## src/rtl/fpu_ctrl.sv

```systemverilog
// Multi-cycle sequencer between decode and the combinational FPU datapath.
// Operands are held on the FPU inputs for a per-opcode latency, then the result is written back.
module fpu_ctrl #(
    parameter int LAT_ADD = 1,
    parameter int LAT_MUL = 3,
    parameter int LAT_DIV = 12
) (
    input  logic        clk,
    input  logic        reset,
    input  logic        start,
    input  logic [2:0]  op,
    input  logic        double,
    input  logic [63:0] a,
    input  logic [63:0] b,
    input  logic [4:0]  rd,
    input  logic        flush,
    output logic        ready,
    output logic [63:0] fpu_a,
    output logic [63:0] fpu_b,
    output logic [2:0]  fpu_op,
    output logic        fpu_double,
    input  logic [63:0] fpu_result,
    output logic [63:0] result,
    output logic        wr_en,
    output logic [4:0]  wr_rd,
    output logic        illegal
);

    localparam logic [2:0] FPU_ADD = 3'b000;
    localparam logic [2:0] FPU_SUB = 3'b001;
    localparam logic [2:0] FPU_MUL = 3'b010;
    localparam logic [2:0] FPU_DIV = 3'b011;

    typedef enum logic [1:0] {
        IDLE = 2'd0,
        EXEC = 2'd1,
        DONE = 2'd2
    } state_t;

    state_t      state;
    logic [7:0]  count;
    logic [4:0]  rd_latched;
    logic        issue;
    logic        accept;
    logic        reject;

    function automatic logic op_legal(input logic [2:0] o);
        case (o)
            FPU_ADD, FPU_SUB, FPU_MUL, FPU_DIV: op_legal = 1'b1;
            default:                            op_legal = 1'b0;
        endcase
    endfunction

    // Counter preload is LAT-1 so that EXEC spans exactly LAT cycles.
    function automatic logic [7:0] lat_load(input logic [2:0] o);
        case (o)
            FPU_ADD, FPU_SUB: lat_load = 8'(LAT_ADD - 1);
            FPU_MUL:          lat_load = 8'(LAT_MUL - 1);
            FPU_DIV:          lat_load = 8'(LAT_DIV - 1);
            default:          lat_load = 8'd0;
        endcase
    endfunction

    assign ready = (state == IDLE) || (state == DONE);

    // Flush outranks start, so it blocks both acceptance and the illegal pulse.
    always_comb begin
        issue  = ready & start & ~flush;
        accept = issue & op_legal(op);
        reject = issue & ~op_legal(op);
    end

    // Sequencer state, held FPU operands, captured result and write-back strobes.
    always_ff @(posedge clk or posedge reset) begin
        if (reset) begin
            state      <= IDLE;
            count      <= 8'd0;
            rd_latched <= 5'd0;
            fpu_a      <= 64'd0;
            fpu_b      <= 64'd0;
            fpu_op     <= 3'd0;
            fpu_double <= 1'b0;
            result     <= 64'd0;
            wr_en      <= 1'b0;
            wr_rd      <= 5'd0;
            illegal    <= 1'b0;
        end else begin
            wr_en   <= 1'b0;
            illegal <= reject;

            if (accept) begin
                fpu_a      <= a;
                fpu_b      <= b;
                fpu_op     <= op;
                fpu_double <= double;
                rd_latched <= rd;
                count      <= lat_load(op);
            end else begin
                fpu_a      <= fpu_a;
                fpu_b      <= fpu_b;
                fpu_op     <= fpu_op;
                fpu_double <= fpu_double;
                rd_latched <= rd_latched;
            end

            case (state)
                IDLE: begin
                    if (accept) begin
                        state <= EXEC;
                    end else begin
                        state <= IDLE;
                    end
                end
                EXEC: begin
                    if (flush) begin
                        state <= IDLE;
                    end else if (count != 8'd0) begin
                        count <= count - 8'd1;
                        state <= EXEC;
                    end else begin
                        result <= fpu_result;
                        wr_en  <= 1'b1;
                        wr_rd  <= rd_latched;
                        state  <= DONE;
                    end
                end
                DONE: begin
                    // The write-back already happened this cycle; flush only blocks a new issue.
                    if (accept) begin
                        state <= EXEC;
                    end else begin
                        state <= IDLE;
                    end
                end
                default: begin
                    state <= IDLE;
                end
            endcase
        end
    end

endmodule

```

## config.mk

```make
export PLATFORM = ihp-sg13g2
export DESIGN_NAME = fpu_ctrl
export DESIGN_NICKNAME = d
export VERILOG_FILES = /design/src/rtl/fpu_ctrl.sv
export SDC_FILE = /design/constraint.sdc
export NUM_CORES = 1
export LEC_CHECK = 0
export ABC_AREA = 1
export CORE_ASPECT_RATIO = 0.75
export CORE_MARGIN = 20
export CORE_UTILIZATION = 58
export DETAILED_ROUTE_END_ITERATION = 12
export DONT_BUFFER_PORTS = 1
export GPL_TIMING_DRIVEN = 0
export PLACE_DENSITY = 0.77
export SLEW_MARGIN = 0
export SYNTH_ARGS = -nofsm -noshare
export SYNTH_HDL_FRONTEND = slang
export SYNTH_SLANG_ARGS = --single-unit
```

## constraint.sdc

```tcl
create_clock -name clk -period 5.1 [get_ports clk]
set_input_delay 0.255 -clock clk [delete_from_list [all_inputs] [get_ports clk]]
set_output_delay 0.255 -clock clk [all_outputs]
set_load 0.05 [all_outputs]
```

# [Word-level counts from Yosys, hierarchy flattened]
# Cells that the tools add are included.
[word_totals] ff_bits=218 input_bits=205 output_inout_bits=204 elab_cells=44
[op_classes] add_sub_neg=1 n_eq_ne=5 n_mux=13 bitwise_logic=7 reduce_logical=7
[ops] cell="two-way mux 8 bit" count=4
[ops] cell="case mux 4 bit (2 select lines)" count=1
[ops] cell="nonzero test 8 bit" count=1
[ops] cell="subtractor 8 x 1 -> 8 bit (second input constant)" count=1
[ops] cell="equality test 3 x 2 -> 1 bit (second input constant)" count=2
[ops] cell="two-way mux 1 bit" count=5
[ops] cell="bitwise AND 1 bit" count=4
[ops] cell="two-way mux 2 bit" count=2
[ops] cell="case mux 2 bit (2 select lines)" count=1
[ops] cell="OR reduction 4 bit" count=1
[ops] cell="equality test 3 x 1 -> 1 bit (second input constant)" count=1
[ops] cell="logical NOT 3 bit" count=1
[ops] cell="inverter 1 bit" count=3
[ops] cell="AND reduction 3 bit" count=1
[ops] cell="equality test 2 x 1 -> 1 bit (second input constant)" count=1
[ops] cell="equality test 2 bit (second input constant)" count=1
[ops] cell="logical NOT 2 bit" count=1
[ops] cell="OR reduction 2 bit" count=1
[ops] cell="logical OR 1 bit" count=1

# [Depth between registers and ports, before layout]
# Gate-level depths: netlist (run 1).
[depth] ltp_word=9 depth_mapped=10 mapped_depth_nobuf=8

# [Worst setup path before layout (run 1)]
# Ideal clock, no wire load.
[synth_timing] path_kind="register -> register" start="register state[0]" end="register wr_rd[0]" setup_ps=122 arrival_ps=998 required_ps=4978 path_slack_ps=3981 stages_incl_launch_ff=9 n_path_buf=3 period_less_slack_ps=1119 path_cell_list="dfrbpq_1 > inv_1 > nor3_2 > nand3_1 > buf_4 > buf_16 > buf_8 > nand2_1 > o21ai_1"
[synth_via] elab_chain_cells=2
[synth_rtl] item="from (decl)" line_no="40" rtl="state_t state;"
[synth_rtl] item="from (signal assigned)" line_no="76" rtl="state <= IDLE;"
[synth_rtl] item="from (signal assigned)" line_no="109" rtl="state <= EXEC;"
[synth_rtl] item="from (signal assigned)" line_no="111" rtl="state <= IDLE;"
[synth_rtl] item="equality test 2 x 1 -> 1 bit" line_no="106" rtl="case (state)"
[synth_rtl] item="AND reduction 3 bit (no source line)"
[synth_rtl] item="to (signal assigned)" line_no="123" rtl="wr_rd <= rd_latched;"
[synth_rtl] item="to (decl)" line_no="25" rtl="output logic [4:0] wr_rd,"
# No other way between the ends.
# A chain may end at the register's enable or synchronous reset.

# [Final worst setup path (run 1)]
[layout_timing] start="register state[0]" end="register result[3]"
[layout_via] elab_chain_cells=2
[layout_rtl] item="equality test 2 x 1 -> 1 bit" line_no="106"
[layout_rtl] item="AND reduction 3 bit (no source line)"
[layout_rtl] item="to (signal assigned)" line_no="121" rtl="result <= fpu_result;"
[layout_rtl] item="to (decl)" line_no="23" rtl="output logic [63:0] result,"
# No other way between the ends.

==> run metrics, run 1 <==
Achievable Freq=549 MHz; Clk Latency, worst-skew pair=290 ps; post-route cell area=17500 um^2; Mapped Avg Cell Area=23.9 um^2; CP required=5240 ps; #FFs+latches synth=217; max-fanout violation count=0; Finish-stage setup viols=0; clk buf depth=3; drt initial violations=217; Nets=961; Post-CTS Setup Bufs=0; IO Count=409; post_cts resized=0; Die H=182 um; sequential-to-total area share from yosys stat=68.2%; CP cell instances=inv_1, nor3_2, nand3_1, buf_4, buf_16, buf_1, buf_8, buf_1, o21ai_1; CTS Buf Count=33; Detail Route Antenna Nets=0; fillers=1027; VDD IR max=3.05 mV; peak per-stage delay on the critical path=250 ps; share of cells above drive strength 1=8.20%; min cycle time layout=1820 ps; Synth Flop Type=dfrbpq_1; Post-DP HPWL=29900 um; WP buf/inv=6; largest net degree at the start of global routing=11; library cells used by synthesis=23; period utilization=35.7%; clk root buf=buf_8; H-Tree Depth=2; critical path's slowest cell=nor3_2; Post-DP Area=16100 um^2; first drt pass iteration count=4; cts hold-fix bufs=0; top-count cell post-synth=dfrbpq_1; unrepaired setup endpoints after global routing=no; Post-synth top cells=217 x dfrbpq_1, 130 x mux2_1, 83 x nand2_1, 83 x o21ai_1, 81 x inv_1; Synth top area share=68.2%; die area=41700 um^2; clk_skew=7.72 ps; # diodes=0; CP dominant cell by count=buf_1; Final Hold Vio Count=0; Initial Utilization=60.7%; vias in the first global route=5541; CORE AREA=25700 um^2; DR WL/cell=48.4 um; Max FO, Critical Path=8; Row Count=36; Synth Warn #=1; total grt overflow=0; area leader, netlist=dfrbpq_1; MaxCap Viol Count=0; status=finished, final reports clean; synth top area cells=dfrbpq_1 68%, mux2_1 15%, o21ai_1 4.8%; clk sinks=217; Clk pin slew, worst setup/hold paths=30 ps; CP Capture Type=register; DR DRC count=0; routed via count=5196; drt total wl=36600 um; final slew viol count=0; max_slew headroom=86.6%; Via density=6.87; Syn Nets=858; Setup TNS=0 ps; n_taps=0; Setup Crit Path Kind=register to register; Area Overhead vs Synth=12.4%; synthesized cell area=15600 um^2; DIE WIDTH=229 um; global placement routability congestion=0.620; GRT Total Usage=11.0%; Worst Hold Class=primary input to register; initial antenna violation count=0; largest delay contributor family on the critical path=buffers and inverters; port bufs=0; first-pass GRT wire length=50600 um; P_leak=659 nW; CTS tree=built; PwrDens=354 nW/um^2; Worst setup SP type=register; Slew @ Worst Pin=337 ps; Data arrival, critical path=1960 ps; Synth Instances=653
[worst paths after layout]
kind | from | to | slack (ps) | depth (start not counted)
min in group asynchronous | reset | fpu_b[36]$_DFFE_PP0P_ | 460 | 3
max in group asynchronous | reset | result[62]$_DFFE_PP0P_ | 3960 | 5
hold reg to reg | count[7]$_DFF_PP0_ | count[7]$_DFF_PP0_ | 300 | 1
setup / recovery | state[0]$_DFF_PP0_ | result[3]$_DFFE_PP0P_ | 3280 | 9
setup reg to reg | state[0]$_DFF_PP0_ | result[3]$_DFFE_PP0P_ | 3280 | 9
hold / removal | flush | illegal$_DFF_PP0_ | 30 | 1
[power by group]
part	internal, mW	switching, mW
Sequential	3.09	1.24
Combinational	0.277	0.244
Clock	0.894	0.467
[registers in the layout (all words and copies together) (netlist names)]
signal / cells
count: 8
fpu_a: 64
fpu_b: 64
fpu_double: 1
fpu_op: 3
illegal: 1
rd_latched: 5
result: 64
state: 2
wr_rd: 5
[through the flow]
stage	hold slack (ps)	std cells	power (mW)	utilization [%]	worst slack, ps
final	31.6	756	6.20	68.2	3280
after global routing	14.0	756	6.37	68.2	3140
after CTS	16.4	755	6.22	68.2	3290
after detailed placement	277	720	4.85	62.6	3290
after global placement	274	653	4.82	60.7	-10.9
after floorplan	263	653	4.59	-	963
[metal layers]
| metal | up-vias | wire length, um | GRT usage, % |
|---|---|---|---|
| Metal1 | 2536 | - | - |
| Metal2 | 2593 | 19900 | 27.4 |
| Metal3 | 67 | 16400 | 17.6 |
| Metal4 | 0 | 312 | 0 |
| Metal5 | - | 0 | 0 |
[layout make-up]
type / instances / area, um^2 / share of cell area [%]
flip-flops and latches: 217 / 10600 / 60.7
multi-input cells: 322 / 4020 / 22.9
clock buffers: 34 / 1430 / 8.18
plain buffers: 33 / 495 / 2.83
repair buffers: 68 / 494 / 2.82
inverters: 81 / 441 / 2.52
clock inverters: 1 / 5.44 / 0.0311
[cells in the final DEF (no fill, tap or decap)]
cell and n:
nand2_2 1, nand3_1 6, dfrbpq_1 217, nor2_2 1, nor4_2 2, buf_4 1
buf_16 30, xnor2_1 2, and3_1 1, buf_2 8, nand2_1 83, xor2_1 1
buf_1 79, buf_8 17, a21oi_1 1, nor4_1 1, nor2b_1 5, nor3_2 2
inv_1 82, nand3b_1 1, nor2_1 2, mux2_1 130, o21ai_1 83
[cell families after synthesis]
group	after synthesis	share of synthesized area [%]
flops	217	68.2
mux	130	15.1
buf+inv	114	6.01
simple gates	105	5.46
compound gates	84	4.89
xor+xnor	3	0.279
Power figures use the tool's default switching activity.
==> run 2: changes to the inputs <==
- ABC_AREA: 1 -> 0
- PLACE_DENSITY: 0.77 -> 0.78
- clock period: 5.1 -> 1.7 ns (I/O delays scaled with it)
==> run 2 against run 1 <==
Via count grew 10%. Largest cell class unchanged. First-iteration DRC count increased by 110%. Largest power group unchanged. Critical path depth is 1 higher. Critical path type unchanged.
==> run metrics, run 2 <==
CTS tree=built; unrepaired setup endpoints after global routing=yes; Finish-stage setup viols=0 (unchanged); Die H=181 um (-0.79%); top flop regs=fpu_a (64), fpu_b (64), result (64); library cells used by synthesis=25 (+8.7%); synthesized cell area=15300 um^2 (-2.0%); Area Overhead vs Synth=34.5%; drt initial violations=455 (+110%); VDD IR max=8.26 mV (+170%); Nets=1014 (+5.5%); CP required=1860 ps (-3380 ps); share of cells above drive strength 1=8.65% (+0.45 points); Syn Nets=714 (-17%); Setup Slack @ Placement=-380 ps (-3670 ps); Tot Pwr=18.2 mW (+190%); # diodes=0 (unchanged); final slew viol count=0 (unchanged); clk sinks=217 (unchanged); DR WL/cell=53.3 um (+10%); status=finished, final reports clean; fillers=664 (-35%); sequential-to-total area share from yosys stat=69.6% (+1.4 points); FF/Latch Area=10600 um^2 (unchanged); Max FO, Critical Path=8 (unchanged); Achievable Freq=605 MHz (+10%); clk_skew=5.75 ps (-1.97 ps); DIE WIDTH=227 um (-0.84%); Slew @ Worst Pin=504 ps (+168 ps); GRT Total Usage=11.9% (+0.84 points); Worst Hold Class=primary input to register; Initial Utilization=60.1% (-0.62 points); Synth Instances=509 (-22%); routed via count=5730 (+10%); die area=41000 um^2 (-1.6%); worst setup margin=47.9 ps (-3230 ps); Clk pin slew, worst setup/hold paths=30 ps (about the same); PwrDens=885 nW/um^2 (+150%); largest net degree at the start of global routing=9 (-2); clk root buf=buf_8; max_slew headroom=79.9% (-6.7 points); vias in the first global route=5538 (-0.054%); Via density=7.08 (+3.1%); max-fanout violation count=0 (unchanged); P_leak=558 nW (-15%); CP Capture Type=register; commonest non-fill, non-tap cells in the layout=217 x dfrbpq_1, 209 x mux2_1, 202 x dlygate4sd3_1; area leader, netlist=dfrbpq_1; Final Hold Vio Count=0 (unchanged); top-count cell post-synth=dfrbpq_1; Setup Crit Path Kind=register to register; CTS Buf Count=33 (unchanged); Row Count=36 (unchanged); port bufs=0 (unchanged); DR DRC count=0 (unchanged); MaxCap Viol Count=0 (unchanged); footprint of the multi-input gates=4260 um^2 (+6.1%); commonest non-fill, non-tap cell in the layout=dfrbpq_1; Synth Flop Type=dfrbpq_1; Post-synth top cells=217 x dfrbpq_1, 209 x mux2_1, 10 x buf_2, 10 x inv_1, 9 x buf_1; first-pass GRT wire length=53400 um (+5.7%); IO Count=409 (unchanged); Mapped Avg Cell Area=30.0 um^2 (+26%); min cycle time layout=1650 ps (-168 ps); Hold WS=58.2 ps (+26.5 ps); n_taps=0 (unchanged); Post-DP HPWL=28300 um (-5.3%); Synth top area share=69.6% (+1.4 points); drt total wl=43100 um (+18%); period utilization=97.2% (+61 points); Data arrival, critical path=1810 ps (-150 ps); clk buf depth=3 (unchanged); total grt overflow=0 (unchanged); synth top area cells=dfrbpq_1 70%, mux2_1 25%, buf_4 0.67%; initial antenna violation count=0 (unchanged); H-Tree Depth=2 (unchanged); CORE AREA=25400 um^2 (-1.0%); Final Util=80.8% (+13 points); R2R setup slack=50 ps (-3230 ps); Worst setup SP type=register; Clk Latency, worst-skew pair=290 ps (about the same); Detail Route Antenna Nets=0 (unchanged); global placement routability congestion=0.650 (+4.9%); first drt pass iteration count=4 (unchanged); #FFs+latches synth=217 (unchanged); Synth Warn #=1 (unchanged)
[run 2: logic make-up (layout without fill, tap and decap cells)]
group | Yosys count | count (layout) | synth area share [%]
buffers and inverters | 38 | 338 | 2.50
multiplexers | 209 | 209 | 24.8
AND/OR/NAND/NOR | 36 | 36 | 2.41
flip-flops | 217 | 217 | 69.6
AO/OA/AOI/OAI | 8 | 8 | 0.523
XOR/XNOR | 1 | 1 | 0.0951
[run 2: power breakdown]
part           internal [mW]  switching (mW)  total [mW]
Clock                   2.68            1.48        4.16
Sequential              8.95            3.31        12.3
Combinational           1.12           0.624        1.75
[run 2: path summary, 6_finish.rpt]
| check | startpoint | to | cells after the start |
|---|---|---|---|
| max in group asynchronous | reset | result[51]$_DFFE_PP0P_ | 6 |
| worst min-delay path | op[0] | count[0]$_DFF_PP0_ | 3 |
| worst max-delay path | count[0]$_DFF_PP0_ | result[61]$_DFFE_PP0P_ | 10 |
| worst min register to register | count[7]$_DFF_PP0_ | state[1]$_DFF_PP0_ | 1 |
| worst max register to register | count[0]$_DFF_PP0_ | result[61]$_DFFE_PP0P_ | 10 |
| min in group asynchronous | reset | fpu_op[2]$_DFFE_PP0P_ | 3 |
[run 2: layout make-up]
class | instances | share of cell area, %
clock inverter | 1 | 0.0265
clock buffer | 34 | 6.98
inverter | 10 | 0.318
sequential | 217 | 51.8
multi-input combinational | 254 | 20.8
buffer | 28 | 1.63
timing repair buffer | 265 | 18.5
[run 2: critical path, stage by stage (launching register included)]
cell	delay (ps)
dfrbpq_1	170
buf_4	90
or4_1	250
nor4_2	170
nand3b_1	180
buf_8	120
buf_8	70
buf_4	110
buf_16	90
buf_4	100
mux2_1	170
[run 2: stage by stage]
step / instance area, um^2 / cells / setup TNS, ps
after floorplan: 15300 / 509 / 0
after global placement: 15300 / 509 / 0
after detailed placement: 15700 / 570 / -4500
after CTS: 19200 / 727 / 0
after global routing: 20500 / 809 / -95.4
final: 20500 / 809 / 0
[run 2: what timing repair did]
action,4_1_cts,5_1_grt
setup buffers,0,2
hold buffers,122,80
gates cloned,0,0
endpoints found under the hold margin,202,81
gates resized for setup,6,12
endpoints found under the setup margin,57,67
[run 2: routing by layer]
| metal | global-route usage (%) | wire, um | up-vias |
|---|---|---|---|
| Metal1 | - | - | 2592 |
| Metal2 | 30.5 | 23100 | 2961 |
| Metal3 | 18.1 | 18600 | 177 |
| Metal4 | 0.148 | 1390 | 0 |
| Metal5 | 0 | 0 | - |
